--- src/rtl/axi_burst_pattern_tester.sv ---
// AXI4-Lite controlled AXI4 burst generator/checker: writes a seed-based incrementing
// pattern as one INCR burst and reads it back with beat-by-beat comparison.
//
// Handshake rule on every channel: a transfer happens on the rising clock edge where
// valid and ready are both high. A valid, once raised, holds its payload steady until
// that edge.
module axi_burst_pattern_tester #(
    parameter int ADDR_WIDTH      = 32,
    parameter int MSTR_ADDR_WIDTH = 32,
    parameter int MSTR_DATA_WIDTH = 32,
    parameter int MSTR_STRB_WIDTH = MSTR_DATA_WIDTH/8,
    parameter int MSTR_ID_WIDTH   = 4,
    parameter int MAX_BURST       = 16
) (
    input  logic                       i_axi_clk,
    input  logic                       i_axi_rst_n,
    // AXI4-Lite control slave
    input  logic                       i_awvalid,
    output logic                       o_awready,
    input  logic [ADDR_WIDTH-1:0]      i_awaddr,
    input  logic                       i_wvalid,
    output logic                       o_wready,
    input  logic [31:0]                i_wdata,
    input  logic [3:0]                 i_wstrb,
    output logic                       o_bvalid,
    input  logic                       i_bready,
    output logic [1:0]                 o_bresp,
    input  logic                       i_arvalid,
    output logic                       o_arready,
    input  logic [ADDR_WIDTH-1:0]      i_araddr,
    output logic                       o_rvalid,
    input  logic                       i_rready,
    output logic [1:0]                 o_rresp,
    output logic [31:0]                o_rdata,
    // AXI4 master
    output logic [MSTR_ADDR_WIDTH-1:0] axi_awaddr,
    output logic [MSTR_ID_WIDTH-1:0]   axi_awid,
    output logic [7:0]                 axi_awlen,
    output logic [2:0]                 axi_awsize,
    output logic [1:0]                 axi_awburst,
    output logic                       axi_awvalid,
    input  logic                       axi_awready,
    output logic [MSTR_DATA_WIDTH-1:0] axi_wdata,
    output logic [MSTR_STRB_WIDTH-1:0] axi_wstrb,
    output logic                       axi_wlast,
    output logic                       axi_wvalid,
    input  logic                       axi_wready,
    input  logic [1:0]                 axi_bresp,
    input  logic [MSTR_ID_WIDTH-1:0]   axi_bid,
    input  logic                       axi_bvalid,
    output logic                       axi_bready,
    output logic [MSTR_ADDR_WIDTH-1:0] axi_araddr,
    output logic [MSTR_ID_WIDTH-1:0]   axi_arid,
    output logic [7:0]                 axi_arlen,
    output logic [2:0]                 axi_arsize,
    output logic [1:0]                 axi_arburst,
    output logic                       axi_arvalid,
    input  logic                       axi_arready,
    input  logic [MSTR_DATA_WIDTH-1:0] axi_rdata,
    input  logic [MSTR_ID_WIDTH-1:0]   axi_rid,
    input  logic [1:0]                 axi_rresp,
    input  logic                       axi_rlast,
    input  logic                       axi_rvalid,
    output logic                       axi_rready,
    // FSM state for observation
    output logic [2:0]                 dbg_state
);

    typedef enum logic [2:0] {
        S_IDLE   = 3'd0,
        S_W_ADDR = 3'd1,
        S_W_DATA = 3'd2,
        S_W_RESP = 3'd3,
        S_R_ADDR = 3'd4,
        S_R_DATA = 3'd5
    } state_t;

    localparam logic [2:0] BEAT_SIZE = 3'($clog2(MSTR_STRB_WIDTH));
    localparam logic [7:0] LEN_MAX   = 8'(MAX_BURST - 1);

    state_t      state;
    logic [31:0] reg_addr;
    logic [7:0]  reg_len;
    logic [31:0] reg_seed;
    logic [31:0] run_addr;
    logic [7:0]  run_len;
    logic [31:0] run_seed;
    logic        rd_pending;
    logic [8:0]  beat;
    logic        done;
    logic        mismatch;
    logic        resp_err;
    logic [15:0] mis_count;
    logic [8:0]  first_bad;
    logic        rd_ready_en;

    // ------------------------------------------------------------------
    // Lite write path
    // ------------------------------------------------------------------
    logic       wr_hs;
    logic [2:0] wr_sel;
    logic       ctrl_wr;
    logic       cmd_wr;
    logic       cmd_rd;
    logic       cmd_clr;

    assign wr_hs   = o_awready && i_awvalid && i_wvalid;
    assign wr_sel  = i_awaddr[4:2];
    assign ctrl_wr = wr_hs && (wr_sel == 3'd0) && i_wstrb[0];
    assign cmd_wr  = ctrl_wr && i_wdata[0];
    assign cmd_rd  = ctrl_wr && i_wdata[1];
    assign cmd_clr = ctrl_wr && i_wdata[2];
    assign o_bresp = 2'b00;

    function automatic logic [31:0] merge_bytes(input logic [31:0] old_val,
                                                input logic [31:0] new_val,
                                                input logic [3:0]  strb);
        logic [31:0] res;
        res = old_val;
        for (int b = 0; b < 4; b++) begin
            if (strb[b]) res[8*b +: 8] = new_val[8*b +: 8];
        end
        return res;
    endfunction

    always_ff @(posedge i_axi_clk or negedge i_axi_rst_n) begin
        if (!i_axi_rst_n) begin
            o_awready <= 1'b0;
            o_wready  <= 1'b0;
            o_bvalid  <= 1'b0;
            reg_addr  <= '0;
            reg_len   <= '0;
            reg_seed  <= '0;
        end else begin
            // One-cycle accept pulse; the !o_awready term stops a second accept
            // of the same request on the cycle the handshake completes.
            o_awready <= i_awvalid && i_wvalid && !o_bvalid && !o_awready;
            o_wready  <= i_awvalid && i_wvalid && !o_bvalid && !o_awready;
            if (wr_hs) begin
                o_bvalid <= 1'b1;
                case (wr_sel)
                    3'd2: reg_addr <= merge_bytes(reg_addr, i_wdata, i_wstrb);
                    3'd3: begin
                        if (i_wstrb[0])
                            reg_len <= (i_wdata[7:0] > LEN_MAX) ? LEN_MAX : i_wdata[7:0];
                    end
                    3'd4: reg_seed <= merge_bytes(reg_seed, i_wdata, i_wstrb);
                    default: ;
                endcase
            end else if (o_bvalid && i_bready) begin
                o_bvalid <= 1'b0;
            end
        end
    end

    // ------------------------------------------------------------------
    // Lite read path
    // ------------------------------------------------------------------
    logic        rd_hs;
    logic [31:0] rd_mux;
    logic        busy;

    assign busy      = (state != S_IDLE);
    assign o_arready = rd_ready_en && !o_rvalid;
    assign rd_hs     = o_arready && i_arvalid;
    assign o_rresp   = 2'b00;

    always_comb begin
        rd_mux = 32'h0;
        case (i_araddr[4:2])
            3'd1: rd_mux = {mis_count, 12'h000, resp_err, mismatch, done, busy};
            3'd2: rd_mux = reg_addr;
            3'd3: rd_mux = {24'h0, reg_len};
            3'd4: rd_mux = reg_seed;
            3'd5: rd_mux = {23'h0, first_bad};
            default: rd_mux = 32'h0;
        endcase
    end

    always_ff @(posedge i_axi_clk or negedge i_axi_rst_n) begin
        if (!i_axi_rst_n) begin
            rd_ready_en <= 1'b0;
            o_rvalid    <= 1'b0;
            o_rdata     <= '0;
        end else begin
            rd_ready_en <= 1'b1;
            if (rd_hs) begin
                o_rvalid <= 1'b1;
                o_rdata  <= rd_mux;
            end else if (o_rvalid && i_rready) begin
                o_rvalid <= 1'b0;
            end
        end
    end

    // ------------------------------------------------------------------
    // Pattern and master address fields
    // ------------------------------------------------------------------
    logic [31:0]                exp_word;
    logic [MSTR_DATA_WIDTH-1:0] pattern_wide;
    logic [63:0]                addr_ext;

    assign exp_word = run_seed + {23'h0, beat};
    assign addr_ext = {32'h0, run_addr};

    always_comb begin
        pattern_wide       = '0;
        pattern_wide[31:0] = exp_word;
    end

    assign axi_awaddr  = addr_ext[MSTR_ADDR_WIDTH-1:0];
    assign axi_araddr  = addr_ext[MSTR_ADDR_WIDTH-1:0];
    assign axi_awlen   = run_len;
    assign axi_arlen   = run_len;
    assign axi_awsize  = BEAT_SIZE;
    assign axi_arsize  = BEAT_SIZE;
    assign axi_awburst = 2'b01;
    assign axi_arburst = 2'b01;
    assign axi_awid    = '0;
    assign axi_arid    = '0;
    assign axi_wstrb   = '1;
    assign axi_wdata   = pattern_wide;
    assign dbg_state   = state;

    // Read beat classification: bad data, rlast on the wrong beat, or a beat past LEN.
    logic beat_over;
    logic last_bad;
    logic beat_bad;

    assign beat_over = beat > {1'b0, run_len};
    assign last_bad  = axi_rlast ? (beat != {1'b0, run_len}) : beat_over;
    assign beat_bad  = (axi_rdata != pattern_wide) || last_bad;

    // ------------------------------------------------------------------
    // Burst sequencer
    // ------------------------------------------------------------------
    always_ff @(posedge i_axi_clk or negedge i_axi_rst_n) begin
        if (!i_axi_rst_n) begin
            state       <= S_IDLE;
            axi_awvalid <= 1'b0;
            axi_wvalid  <= 1'b0;
            axi_wlast   <= 1'b0;
            axi_bready  <= 1'b0;
            axi_arvalid <= 1'b0;
            axi_rready  <= 1'b0;
            beat        <= '0;
            run_addr    <= '0;
            run_len     <= '0;
            run_seed    <= '0;
            rd_pending  <= 1'b0;
            done        <= 1'b0;
            mismatch    <= 1'b0;
            resp_err    <= 1'b0;
            mis_count   <= '0;
            first_bad   <= '0;
        end else begin
            case (state)
                S_IDLE: begin
                    if (cmd_clr) begin
                        done      <= 1'b0;
                        mismatch  <= 1'b0;
                        resp_err  <= 1'b0;
                        mis_count <= '0;
                        first_bad <= '0;
                    end
                    if (cmd_wr || cmd_rd) begin
                        run_addr   <= reg_addr;
                        run_len    <= reg_len;
                        run_seed   <= reg_seed;
                        beat       <= '0;
                        done       <= 1'b0;
                        rd_pending <= cmd_wr && cmd_rd;
                        if (cmd_wr) begin
                            state       <= S_W_ADDR;
                            axi_awvalid <= 1'b1;
                        end else begin
                            state       <= S_R_ADDR;
                            axi_arvalid <= 1'b1;
                        end
                    end
                end
                S_W_ADDR: begin
                    if (axi_awready) begin
                        axi_awvalid <= 1'b0;
                        axi_wvalid  <= 1'b1;
                        axi_wlast   <= (run_len == 8'd0);
                        beat        <= '0;
                        state       <= S_W_DATA;
                    end
                end
                S_W_DATA: begin
                    if (axi_wready) begin
                        if (axi_wlast) begin
                            axi_wvalid <= 1'b0;
                            axi_wlast  <= 1'b0;
                            axi_bready <= 1'b1;
                            state      <= S_W_RESP;
                        end else begin
                            beat      <= beat + 9'd1;
                            axi_wlast <= ((beat + 9'd1) == {1'b0, run_len});
                        end
                    end
                end
                S_W_RESP: begin
                    if (axi_bvalid) begin
                        axi_bready <= 1'b0;
                        if (axi_bresp != 2'b00) resp_err <= 1'b1;
                        if (rd_pending) begin
                            rd_pending  <= 1'b0;
                            axi_arvalid <= 1'b1;
                            state       <= S_R_ADDR;
                        end else begin
                            done  <= 1'b1;
                            state <= S_IDLE;
                        end
                    end
                end
                S_R_ADDR: begin
                    if (axi_arready) begin
                        axi_arvalid <= 1'b0;
                        axi_rready  <= 1'b1;
                        beat        <= '0;
                        state       <= S_R_DATA;
                    end
                end
                S_R_DATA: begin
                    if (axi_rvalid) begin
                        if (axi_rresp != 2'b00) resp_err <= 1'b1;
                        if (beat_bad) begin
                            mismatch <= 1'b1;
                            if (!mismatch) first_bad <= beat;
                            if (mis_count != 16'hFFFF) mis_count <= mis_count + 16'd1;
                        end
                        if (axi_rlast || beat_over) begin
                            axi_rready <= 1'b0;
                            done       <= 1'b1;
                            state      <= S_IDLE;
                        end else begin
                            beat <= beat + 9'd1;
                        end
                    end
                end
                default: state <= S_IDLE;
            endcase
        end
    end

    // Address bits above [4:2] and response IDs carry no information here.
    logic unused_bits;
    assign unused_bits = ^{i_awaddr, i_araddr, axi_bid, axi_rid, addr_ext};

endmodule

--- config.mk ---
export PLATFORM = asap7
export DESIGN_NAME = axi_burst_pattern_tester
export DESIGN_NICKNAME = d
export VERILOG_FILES = /design/src/rtl/axi_burst_pattern_tester.sv
export SDC_FILE = /design/constraint.sdc
export NUM_CORES = 1
export LEC_CHECK = 0
export ABC_AREA = 1
export BUFFER_PORTS_ARGS = -buffer_cell BUFx2_ASAP7_75t_R
export CORE_UTILIZATION = 50
export CORNER = BC
export DETAILED_ROUTE_END_ITERATION = 16
export PLACE_DENSITY_LB_ADDON = 0.2
export SLEW_MARGIN = 20
export SYNTH_ARGS = -nofsm -noshare
export SYNTH_HDL_FRONTEND = slang
export SYNTH_SLANG_ARGS = --single-unit
export TNS_END_PERCENT = 20
--- constraint.sdc ---
# times in ps, capacitances in fF
create_clock -name i_axi_clk -period 430 [get_ports i_axi_clk]
set_clock_uncertainty 5 [all_clocks]
set_input_delay 86 -clock i_axi_clk [delete_from_list [all_inputs] [get_ports i_axi_clk]]
set_output_delay 86 -clock i_axi_clk [all_outputs]
set_load 1 [all_outputs]
# After elaboration in Yosys (flattened, before gate mapping)
# Cells that the tools add are included.
classes:
  add_sub_neg: 3
  n_lt_le_gt_ge: 2
  n_eq_ne: 38
  muxes: 79
  n_reduce_logical: 62
ops:
  columns: ["cell", "count"]
  rows:
  - ["32-bit one-hot mux with 5 select lines", 1]
  - ["9-bit 2-to-1 mux", 11]
  - ["16-bit 2-to-1 mux", 4]
  - ["9-bit one-hot mux with 5 select lines", 1]
  - ["2-bit inequality test, second input constant", 20]
  - ["1-bit 2-to-1 mux", 38]
  - ["3-bit AND reduction", 11]
  - ["32-bit by 9-bit adder with 32-bit output", 1]
  - ["32-bit inequality test", 1]
  - ["16-bit one-hot mux with 2 select lines", 1]
  - ["3-bit 2-to-1 mux", 10]
  - ["4-bit AND reduction", 5]
  - ["2-bit nonzero test", 10]
  - ["3-bit by 2-bit == test with 1-bit output, second input constant", 6]
  - ["3-bit one-hot mux with 6 select lines", 1]
  - ["9-bit one-hot mux with 2 select lines", 1]
  - ["6-bit AND reduction", 3]
  - ["16-bit by 1-bit adder with 16-bit output, second input constant", 1]
  - ["16-bit inequality test, second input constant", 1]
  - ["8-bit AND reduction", 2]
  - ["3-bit == test, second input constant", 5]
  - ["1-bit logical AND", 15]
  - ["1-bit one-hot mux with 2 select lines", 7]
  - ["5-bit AND reduction", 2]
  - ["other kinds (16)", 26]
totals:
  regBits: 227

# Logic depth before layout (Yosys ltp)
# Gate-level depths: netlist of run 1.
logic_depth:
  depth_word: 8
  depth_mapped: 22
  ltp_nobuf: 20

# Worst setup path after synthesis of run 1
# No wires, ideal clock.
synth_timing:
  kind: "register to register"
  from: "register beat[1]"
  to: "register first_bad[5]"
  setup_ps: 15.0
  arrival_ps: 374.9
  setup_slack_ps: 35.1
  stages_incl_launch_ff: 22
  period_less_slack_ps: 394.9
  cell_sequence: "DFFASRHQNx1 > BUFx2 > INVx1 > FAx1 > INVx1 > NAND2x1 > OAI21x1 > NAND2x2 > AOI21x1 > NAND2x1 > NAND2x2 > AOI21x1 > INVx1 > OAI21x1 > NOR2x1 > NAND2x1 > NOR2x1 > NAND2x1 > OAI21x1 > BUFx6f > OAI21x1 > NAND2x2"
synth_via:
  elab_chain_len: 5
  elab_cells_between_ends: 8
  cone_classes: "add/sub: 1; order compare: 1; eq/ne: 3; mux: 1; reduce/logical: 2"
synth_rtl:
  columns: ["item", "line_no", "source"]
  rows:
  - ["start: declaration", "89", "logic [8:0] beat;"]
  - ["start signal: assignment", "299", "beat <= beat + 9'd1;"]
  - ["start signal: assignment", "339", "beat <= beat + 9'd1;"]
  - ["32-bit by 9-bit adder with 32-bit output, or another cell as far along", "203", "assign exp_word = run_seed + {23'h0, beat};"]
  - ["32-bit inequality test / 1-bit 2-to-1 mux (equally long branches)", "232, 231", null]
  - ["1-bit logical OR (*)", "232", "assign beat_bad = (axi_rdata != pattern_wide) || last_bad;"]
  - ["2-bit inequality test (no line) (*)", null, null]
  - ["5-bit AND reduction (no line) (*)", null, null]
  - ["end signal: assignment", "331", "if (!mismatch) first_bad <= beat;"]
  - ["end: declaration", "94", "logic [8:0] first_bad;"]
# Every way passes the cells marked *; elsewhere a longest branch is shown, timed or not.
# A chain may end at the register's enable or synchronous reset.

# Worst setup path in the final report of run 1
layout_timing:
  from: "register run_seed[6]"
  to: "output port axi_wdata[23]"
layout_via:
  elab_chain_len: 1
layout_rtl:
  columns: ["item", "line_no", "source"]
  rows:
  - ["start: declaration", "87", "logic [31:0] run_seed;"]
  - ["start signal: assignment", "269", "run_seed <= reg_seed;"]
  - ["32-bit by 9-bit adder with 32-bit output", "203", null]
  - ["end: declaration", "43", "output logic [MSTR_DATA_WIDTH-1:0] axi_wdata,"]
# No other way between the ends.

==> reports/metrics.sh, run 1 <==
GRT_MAX_DEGREE=61
SYN2LAYOUT_AREA_GROWTH_PCT=14.67
GLOBALROUTEOVERFLOWTOTAL=0
FINAL.PERIOD_UTILIZATION=0.9714
IR_DROP_uV=3579
COMB_POWER_SHARE=0.436
CLOCK_POWER_SHARE=0.234
DP_SLACK_PS=17.41
HORIZ_DIE_DIM_UM=22.83
FINALMAXSLEWVIOLATIONS=0
PLACE_CONGESTION=0.5840
ROUTED_WIRE_LENGTH_PER_INSTANCE_UM=2.239
ARRIVAL_PS=327
POST-ROUTE-WORST-SETUP-SLACK_PS=12.32
REMAINING_DRC_ERRORS=0
MOST-COMMON-LAYOUT-CELLS='INVx1_ASAP7_75t_R (302), NOR2x1_ASAP7_75t_R (254), BUFx2_ASAP7_75t_R (251)'
CTS-BUFFERS-INSERTED=25
STARTING_UTILIZATION_OF_THE_CORE_AREA=0.5086
DETAIL_ROUTE.FIRST_PASS.ITERATIONS=4
VIAS=15830
CLOCK_LATENCY_PS=73
SYNTH_ASYNC_SR_FLOP_SHARE=1.000
CRIT_TOP_CELL='NAND2x1_ASAP7_75t_R'
PORT-BUFFER-COUNT=240
GRT_USAGE=0.1167
P_INT_uW=1560
CRITPATHREQUIREDTIME_PS=339
GRT_PASS1_VIAS=14390
CTS_TREE='built'
DP_HPWL_UM=4097
FIN_NETS=2292
CLKSLEWWORSTSETUPHOLDPATHS_PS=13
RSZ0062_AT_GRT='yes'
INSTANCES_NO_FILL=2301
LAYOUT_MIN_CYCLE_TIME_PS=417.7
CRITICAL_PATH.MAX_FANOUT=5
WORST_HOLD_PATH_TYPE='primary input to register'
SW_FRAC_OF_TOTAL=0.3943
SYNTH_SEQ_CELLS=219
FILL_CELLS=2396
GLOBAL_ROUTE_WIRE_LENGTH_BEFORE_REPAIR_UM=7871
REPORT.FINAL.SETUP_VIOL=0
ROUTED_WL_UM=5152
DETAIL-ROUTE-ANTENNA-NETS=0
SETUP.WORST_PATH.START='run_seed[6]'
P_SEQ_FRAC=0.330
DRT_ITER0_MARKERS=331
POST_SYNTH_NUM_CELL_TYPES=45
DESIGN.CORE.AREA_UM2=426.6
LAYOUT-DRIVE-GT1-SHARE=0.2364
CHIPHEIGHT_UM=22.83
REGTOREGSTARTPOINT='beat[7]'
SUM_OF_BUFFERS_AND_INVERTERS_ON_THE_CRITICAL_PATH=2
SYNTH-WARNING-COUNT=1
TIMING.MAX_CAP.VIOLATIONS=0
TOP_LEVEL_PORTS=341
WORST_PIN_SLEW_PS=167.6
ACHIEVABLE-FREQUENCY_MHz=2394
YS_DOMINANT_REG_CELL='DFFASRHQNx1_ASAP7_75t_R'
POST_SYNTH_INST_COUNT=1712
FINAL-SEQ-AREA_UM2=83.02
LEAKAGEPOWER_uW=0.1361
SYNTHESIZED_CELL_AREA_UM2=217.0
WORST_SETUP_PATH_END_KIND='primary output'
PLACED_CELLS=2233
SLOWEST_STAGE='DFFASRHQNx1_ASAP7_75t_R'
RELSLEWSLACK=0.4764
CLOCK_PATH_BUFFERS=3
SETUP_TOTAL_NEGATIVE_SLACK_PS=0
ROOT_BUFFER='BUFx4_ASAP7_75t_R'
CRIT_PATH_START_KIND='register'
DIODES=0
SYN-MEAN-INSTANCE-AREA_UM2=0.1267
PATH_CLASS='register to primary output'
MULTIINPUTGATEAREA_UM2=108.7
CRIT_CHAIN='XOR2x2, NAND2x1, OAI21x1, INVx2, NAND2x1, AOI21x1, NOR2x1, NAND2x1, NAND2x2, BUFx2'
HOLD_START='i_rready'
WORST_PATH_DOMINANT_CELL_FAMILY='simple AND/OR/NAND/NOR gates'
CTS_REPAIR_RESIZE_COUNT=0
FP_ROWS=76
CRITPATHMAXSTAGEDELAY_PS=59
VIAS_PER_CELL=6.879
DIE-AREA_UM2=521.2
CELLPOWERDENSITY_nW_PER_UM2=10350
CLOCK-SINKS=219
POST_SYNTH_TOP_AREA_SHARE=0.3826
FINAL-HOLD-VIOLATION-COUNT=0
WORST_HOLD_SLACK_PS=14.34
OUTCOME='completed'
SEQ_TOTAL_AREA_YOSYS=0.3826
HTREE_LEVELS=1
POWER.NET_SWITCHING_uW=1015
YOSYS-TOP-CELLS-AREA='DFFASRHQNx1_ASAP7_75t_R (38%), NOR2x1_ASAP7_75t_R (10%), AO21x1_ASAP7_75t_R (7.1%)'
LAYOUT_COMMONEST_CELL='INVx1_ASAP7_75t_R'
SYNTHDOMINANTAREACELLTYPE='DFFASRHQNx1_ASAP7_75t_R'
[sequential cells by signal, indices dropped and copies added, names as in the netlist, 3 cells and up]
register,cells
run_seed,32
axi_arlen,4
reg_len,4
reg_seed,32
first_bad,9
beat,9
o_rdata,32
dbg_state,3
mis_count,16
axi_araddr,32
reg_addr,32
[path summary, 6_finish.rpt]
check	to	slack, ps	depth (start not counted)
setup / recovery	axi_wdata[23]	12	10
hold reg to reg	axi_rready	34	1
max in group asynchronous	axi_araddr[12]	311	2
min in group asynchronous	o_rdata[30]	18	1
setup reg to reg	mis_count[14]	27	19
hold / removal	o_rvalid	14	2
[worst reg2reg max path, stage delays in order (launching register included)]
cell and delay (ps):
DFFASRHQNx1_ASAP7_75t_R 62, NOR2x1_ASAP7_75t_R 22, AOI21x1_ASAP7_75t_R 18, INVx1_ASAP7_75t_R 15, AOI21x1_ASAP7_75t_R 22, NOR2x1_ASAP7_75t_R 21, INVx1_ASAP7_75t_R 24, NAND2x1_ASAP7_75t_R 17
NOR2x1_ASAP7_75t_R 16, OAI21x1_ASAP7_75t_R 11, NAND2x1_ASAP7_75t_R 10, NOR2x1_ASAP7_75t_R 14, NAND2x1_ASAP7_75t_R 14, NOR2x1_ASAP7_75t_R 9, NAND2x1_ASAP7_75t_R 11, NOR2x1_ASAP7_75t_R 12
AOI21x1_ASAP7_75t_R 12, BUFx6f_ASAP7_75t_R 27, NOR2x1_ASAP7_75t_R 32, AOI21x1_ASAP7_75t_R 12
[metal layers]
metal	vias to the layer above	share of wire	GRT usage	routed length, µm
M7	-	0	0	0
M6	0	0	0	0
M5	2	0.041	0.03050	209
M4	196	0.11	0.02412	551
M3	1097	0.48	0.2366	2493
M2	8602	0.37	0.2790	1897
M1	5931	-	-	-
[cell families (layout without fill, tap and decap cells)]
kind of cell             after synthesis  after routing  synth area share
AND/OR/NAND/NOR                      572            572            0.2580
buffers and inverters                454            639            0.1165
AO/OA/AOI/OAI                        417            417            0.2069
flip-flops                           219            219            0.3826
XOR/XNOR                              45             45           0.03340
adder cells (fa/ha/maj)                3              3          0.002150
other                                  2            254         0.0004032
[per-stage QoR]
step           total power, µW  instance area (µm²)    util
2_1_floorplan             1768                228.0       -
3_3_place_gp              1965                240.6  0.5639
3_5_place_dp              1975                240.6  0.5639
4_1_cts                   2578                247.0  0.5791
5_1_grt                   2666                248.8  0.5832
6_report                  2575                248.8  0.5832
[cell usage after synthesis, drive strengths merged (3+ instances only)]
cell type  number
NAND3          42
NAND2         142
OA22           22
OA211           7
AND3           57
AND2           41
OA21           19
AND4            8
XOR2           31
BUF           146
NOR2          262
DFFASRHQN     219
NOR3            7
OAI21          80
OAI22          19
AO22            6
AO21          176
AOI211          3
XNOR2          14
OR4             7
INV           308
AOI21          66
AO32           12
AOI22           7
[power groups by stage]
stage	logic [µW]	registers (µW)	clock network [µW]
floorplan	931	836	0
global placement	1100	863	0
detailed placement	1110	864	0
CTS	1120	849	608
global route	1180	855	632
finish	1120	849	602
[timing repair]
item | 4_1_cts | 5_1_grt
hold buffers | 0 | 0
setup endpoints to repair | 4 | 9
cloned | 0 | 0
pin swaps | 2 | 6
setup buffers | 6 | 20
[cell type report]
class                      instances  area share
inverter                         308     0.05456
tie                              254     0.04466
clock buffer                      42     0.02397
sequential                       219      0.3337
timing repair buffer             289     0.08861
tap                              152     0.01782
multi-input combinational       1037      0.4367
No activity file was read; power rests on OpenSTA's default activity.
==> run 2: changes to the inputs <==
- CAP_MARGIN: unset -> 10
- CORE_UTILIZATION: 50 -> 41
- CTS_BUF_LIST: unset -> BUFx2_ASAP7_75t_R
==> reports/metrics.sh, run 2 (synthesis results as in run 1) <==
REPORT.FINAL.SETUP_VIOL=0
STARTING_UTILIZATION_OF_THE_CORE_AREA=0.4168
MOST-COMMON-LAYOUT-CELLS='INVx1_ASAP7_75t_R (301), BUFx2_ASAP7_75t_R (293), NOR2x1_ASAP7_75t_R (254)'
PLACED_CELLS=2253
DP_SLACK_PS=28.24
WORSTREG2REGEND='mis_count[9]'
DESIGN.CORE.AREA_UM2=520.5
CELLPOWERDENSITY_nW_PER_UM2=9881
REGTOREGSTARTPOINT='run_seed[0]'
WORST_HOLD_SLACK_PS=18.36
WORST_SETUP_PATH_END_KIND='primary output'
CHIPHEIGHT_UM=25.00
PATH_CLASS='register to primary output'
GLOBALROUTEOVERFLOWTOTAL=0
CLOCK_PATH_BUFFERS=3
DIE-AREA_UM2=625.2
IR_DROP_uV=2496
CTS_TREE='built'
SETUP_TOTAL_NEGATIVE_SLACK_PS=0
WORST_R2R_PATH_DEPTH=21
CRITICAL_PATH.MAX_FANOUT=6
ACHIEVABLE-FREQUENCY_MHz=2432
LAYOUT_MIN_CYCLE_TIME_PS=411.2
FINALMAXSLEWVIOLATIONS=0
GRT_MAX_DEGREE=87
LAYOUT-DRIVE-GT1-SHARE=0.2478
WORST_HOLD_PATH_TYPE='primary input to register'
DETAIL_ROUTE.FIRST_PASS.ITERATIONS=4
INSTANCES_NO_FILL=2347
VIAS=16070
FP_ROWS=84
CLKSLEWWORSTSETUPHOLDPATHS_PS=19
PORT-BUFFER-COUNT=240
ROOT_BUFFER='BUFx2_ASAP7_75t_R'
FINAL.PERIOD_UTILIZATION=0.9563
SYN2LAYOUT_AREA_GROWTH_PCT=14.62
FIN_NETS=2312
POST_CTS_HOLD_BUFFER_COUNT=0
FINAL-HOLD-VIOLATION-COUNT=0
WORST_PIN_SLEW_PS=250.4
HOLD_PATH_DEPTH=2
LAYOUT_COMMONEST_CELL='INVx1_ASAP7_75t_R'
FILL_CELLS=2869
ROUTED_WIRE_LENGTH_PER_INSTANCE_UM=2.279
CLOCK_LATENCY_PS=70
ROUTED_WL_UM=5348
HTREE_LEVELS=2
GRT_PASS1_VIAS=14280
R2R_SETUP_SLACK_PS=30
CRIT_PATH_START_KIND='register'
PLACE_CONGESTION=0.5928
DETAIL-ROUTE-ANTENNA-NETS=0
VIAS_PER_CELL=6.845
RELSLEWSLACK=0.2174
LEAKAGEPOWER_uW=0.1346
POST-ROUTE-WORST-SETUP-SLACK_PS=18.81
HOLD_END='o_rvalid'
CRITPATHREQUIREDTIME_PS=339
HOLD_START='i_rready'
MULTIINPUTGATEAREA_UM2=108.7
CLOCK-SINKS=219
DP_HPWL_UM=4201
TOP_LEVEL_PORTS=341
DIODES=0
REMAINING_DRC_ERRORS=0
ARRIVAL_PS=320
CTS-BUFFERS-INSERTED=39
FINAL-SEQ-AREA_UM2=83.02
OUTCOME='completed'
DRT_ITER0_MARKERS=325
GLOBAL_ROUTE_WIRE_LENGTH_BEFORE_REPAIR_UM=7979
GRT_USAGE=0.1020
HORIZ_DIE_DIM_UM=25.00
TIMING.MAX_CAP.VIOLATIONS=0
run 2: worst max-delay path by stage:
stage,startpoint,to,slack (ps)
2_1_floorplan,beat[1],first_bad[5],35
6_report,run_seed[0],axi_wdata[13],19
5_1_grt,run_seed[0],axi_wdata[13],-1
3_5_place_dp,beat[0],first_bad[1],28
4_1_cts,beat[4],axi_wdata[21],2
3_3_place_gp,beat[0],mis_count[13],31
run 2: metal layers:
metal  vias to the layer above  routed length [µm]  track usage
M7                           -                   0            0
M6                           0                   0            0
M2                        8864                2103       0.2483
M1                        5980                   -            -
M3                        1015                2501       0.1996
M5                           0                 235      0.02799
M4                         207                 508      0.02422
run 2: where the power goes:
| part | internal (µW) | switching, µW |
|---|---|---|
| clock | 174 | 290 |
| sequential | 749 | 95.2 |
| combinational | 487 | 662 |
| total | 1410 | 1050 |
run 2: per-stage QoR:
step | total power [µW] | utilization | instance area [µm²]
2_1_floorplan | 1768 | - | 228.0
3_3_place_gp | 1978 | 0.4640 | 241.5
3_5_place_dp | 1986 | 0.4640 | 241.5
4_1_cts | 2446 | 0.4736 | 246.5
5_1_grt | 2557 | 0.4778 | 248.7
6_report | 2457 | 0.4778 | 248.7
run 2: cell type report:
type	instances	share of cell area
Tie cell	254	0.04468
Clock inverter	11	0.002580
Sequential cell	219	0.3338
Tap cell	168	0.01970
Timing Repair Buffer	295	0.09129
Clock buffer	55	0.01612
Multi-Input combinational cell	1037	0.4371
Inverter	308	0.05464
run 2: worst max-delay path, stage by stage (launching register included):
cell,delay (ps)
DFFASRHQNx1_ASAP7_75t_R,46
NOR2x1_ASAP7_75t_R,16
FAx1_ASAP7_75t_R,23
INVx1_ASAP7_75t_R,14
BUFx3_ASAP7_75t_R,19
AOI21x1_ASAP7_75t_R,14
NOR2x1_ASAP7_75t_R,15
OAI21x1_ASAP7_75t_R,27
BUFx3_ASAP7_75t_R,20
OAI21x1_ASAP7_75t_R,13
NAND2x1_ASAP7_75t_R,18
INVx1_ASAP7_75t_R,8
BUFx3_ASAP7_75t_R,13
run 2: what timing repair did:
| action | in CTS | in global routing |
|---|---|---|
| gates cloned | 0 | 0 |
| setup endpoints to repair | 2 | 3 |
| gates resized for setup | 0 | 3 |
| setup buffers | 4 | 24 |
| pin swaps | 3 | 10 |
| endpoints found under the hold margin | 0 | 0 |
==> run 3: changes to the inputs <==
- CORE_UTILIZATION: 41 -> 58
- GPL_TIMING_DRIVEN: unset -> 0
==> reports/metrics.sh, run 3 (synthesis results as in run 1) <==
SYN2LAYOUT_AREA_GROWTH_PCT=18.88
IR_DROP_uV=3268
WORST_PATH_DOMINANT_CELL_FAMILY='buffers and inverters'
ROUTED_WIRE_LENGTH_PER_INSTANCE_UM=2.172
R2R_SETUP_SLACK_PS=13
WORSTREG2REGEND='mis_count[12]'
LAYOUT-DRIVE-GT1-SHARE=0.2880
WORST_PIN_SLEW_PS=198.3
DESIGN.CORE.AREA_UM2=369.6
REMAINING_DRC_ERRORS=0
WORST_HOLD_PATH_TYPE='primary input to asynchronous set/reset pin'
CRIT_CHAIN='BUFx6f, NOR2x2, FAx1, INVx1, AOI21x1, NOR2x1, OAI21x1, BUFx3, OAI21x1, NAND2x1, INVx1, BUFx2'
WORST_HOLD_SLACK_PS=11.57
M2_LENGTH_UM=1681
STARTING_UTILIZATION_OF_THE_CORE_AREA=0.5871
ROUTED_WL_UM=5303
GRT_PASS1_VIAS=15410
TIMING.MAX_CAP.VIOLATIONS=0
REPORT.FINAL.SETUP_VIOL=0
CRIT_PATH_START_KIND='register'
DRT_ITER0_MARKERS=354
MOST-COMMON-LAYOUT-CELLS='BUFx2_ASAP7_75t_R (416), INVx1_ASAP7_75t_R (302), NOR2x1_ASAP7_75t_R (253)'
GRT_MAX_DEGREE=89
CHIPHEIGHT_UM=21.34
CELLPOWERDENSITY_nW_PER_UM2=9796
TOP_LEVEL_PORTS=341
M4_WIRELENGTH_UM=783
DIE-AREA_UM2=455.4
P_SEQ_FRAC=0.330
CTS-BUFFERS-INSERTED=38
FINAL.PERIOD_UTILIZATION=0.9810
P_INT_uW=1457
LAYOUT_COMMONEST_CELL='BUFx2_ASAP7_75t_R'
GLOBAL_ROUTE_WIRE_LENGTH_BEFORE_REPAIR_UM=8149
REGTOREGSTARTPOINT='beat[0]'
CRITPATHMAXSTAGEDELAY_PS=44
SW_FRAC_OF_TOTAL=0.4234
SUM_OF_BUFFERS_AND_INVERTERS_ON_THE_CRITICAL_PATH=5
POWER.NET_SWITCHING_uW=1070
PLACED_CELLS=2348
LEAKAGEPOWER_uW=0.1455
WORST_SETUP_PATH_END_KIND='primary output'
POST-LAYOUT-TOTAL-POWER_uW=2527
SLOWEST_STAGE='DFFASRHQNx1_ASAP7_75t_R'
FINAL-SEQ-AREA_UM2=83.02
PORT-BUFFER-COUNT=240
ARRIVAL_PS=331
LAYOUT_MIN_CYCLE_TIME_PS=421.8
CRITICAL_PATH.MAX_FANOUT=6
VIAS=16770
GLOBALROUTEOVERFLOWTOTAL=0
ACHIEVABLE-FREQUENCY_MHz=2371
FP_ROWS=71
DETAIL-ROUTE-ANTENNA-NETS=0
FINAL-HOLD-VIOLATION-COUNT=0
SETUP_TOTAL_NEGATIVE_SLACK_PS=0
HIGHEST-SIGNAL-LAYER='M5'
FINALMAXSLEWVIOLATIONS=0
DP_HPWL_UM=4292
DETAIL_ROUTE.FIRST_PASS.ITERATIONS=4
RELSLEWSLACK=0.3802
FILL_CELLS=1987
HORIZ_DIE_DIM_UM=21.34
CLOCK_POWER_SHARE=0.183
INSTANCES_NO_FILL=2441
PATH_CLASS='register to primary output'
CTS_TREE='built'
COMB_POWER_SHARE=0.487
OUTCOME='completed'
VIAS_PER_CELL=6.869
CLOCK_LATENCY_PS=71
CRITPATHREQUIREDTIME_PS=339
WORST_R2R_PATH_DEPTH=21
CLKSLEWWORSTSETUPHOLDPATHS_PS=20
RSZ0062_AT_GRT='yes'
DIODES=0
M3_LENGTH_UM=2648
CLOCK_PATH_BUFFERS=3
MULTIINPUTGATEAREA_UM2=109.0
POST-ROUTE-UTIL=0.6980
FIN_NETS=2430
GRT_USAGE=0.1399
ROOT_BUFFER='BUFx2_ASAP7_75t_R'
HTREE_LEVELS=2
CLOCK-SINKS=219
PLACE_CONGESTION=0.6069
[run 3: cell count changes in the layout (fill, tap and decap cells not counted), sizes merged]
| cell | before | now |
|---|---|---|
| BUF | 350 | 469 |
| INV | 319 | 320 |
[run 3: worst max-delay path by stage]
stage | startpoint | to | slack [ps] | depth (start not counted)
after floorplan | beat[1] | first_bad[5] | 35 | 21
after global placement | beat[1] | mis_count[12] | -14 | 21
after detailed placement | beat[1] | mis_count[12] | -20 | 21
after CTS | beat[0] | axi_wdata[21] | 0.3 | 11
after global routing | beat[0] | axi_wdata[13] | -5 | 12
final | beat[0] | axi_wdata[13] | 8 | 12
[run 3: worst reg2reg max path, stage by stage (launching register included)]
cell	delay [ps]
DFFASRHQNx1_ASAP7_75t_R	44
BUFx6f_ASAP7_75t_R	17
NOR2x2_ASAP7_75t_R	12
FAx1_ASAP7_75t_R	24
INVx1_ASAP7_75t_R	22
AOI21x1_ASAP7_75t_R	21
NOR2x1_ASAP7_75t_R	15
OAI21x1_ASAP7_75t_R	29
BUFx3_ASAP7_75t_R	22
NOR2x1_ASAP7_75t_R	8
NAND2x1_ASAP7_75t_R	19
AOI21x1_ASAP7_75t_R	12
NOR2x1_ASAP7_75t_R	13
INVx1_ASAP7_75t_R	9
NOR2x1_ASAP7_75t_R	9
NAND2x1_ASAP7_75t_R	8
NOR2x1_ASAP7_75t_R	10
NAND2x1_ASAP7_75t_R	11
OAI21x1_ASAP7_75t_R	34
BUFx6f_ASAP7_75t_R	30
OAI21x1_ASAP7_75t_R	15
NAND2x2_ASAP7_75t_R	11
[run 3: power groups by stage]
stage               combinational (µW)  sequential (µW)  clock (µW)
floorplan                          931              836           0
global placement                  1170              857           0
detailed placement                1180              849           0
CTS                               1210              830         464
global route                      1280              837         491
finish                            1230              833         463
[run 3: area by class of cell]
| class | instances | share of cell area |
|---|---|---|
| Clock buffer | 55 | 0.01554 |
| Inverter | 308 | 0.05263 |
| Tie cell | 254 | 0.04307 |
| Buffer | 146 | 0.04590 |
| Timing Repair Buffer | 268 | 0.07948 |
| Multi-Input combinational cell | 1037 | 0.4227 |
| Clock inverter | 12 | 0.002770 |
| Tap cell | 142 | 0.01605 |
| Sequential cell | 219 | 0.3219 |
[run 3: what timing repair did]
item                       4_1_cts  5_1_grt
hold buffers                     0        0
hold endpoints to repair         0        0
setup buffers                   11       15
pin swaps                        6       13
setup endpoints to repair       35       26
gates resized for setup          3        8
[run 3: stage by stage]
step | cell area [µm²] | setup WS [ps]
after floorplan | 228.0 | 35.14
after CTS | 256.1 | 0.3371
after detailed placement | 250.3 | -19.52
after global routing | 257.9 | -5.273
after global placement | 249.6 | -13.99
final | 257.9 | 8.183
[run 3: layer usage]
layer,up-vias,track usage
M1,6216,-
M2,8889,0.3217
M3,1449,0.2923
M4,214,0.03838
M5,0,0.03090
M6,0,0
M7,-,0
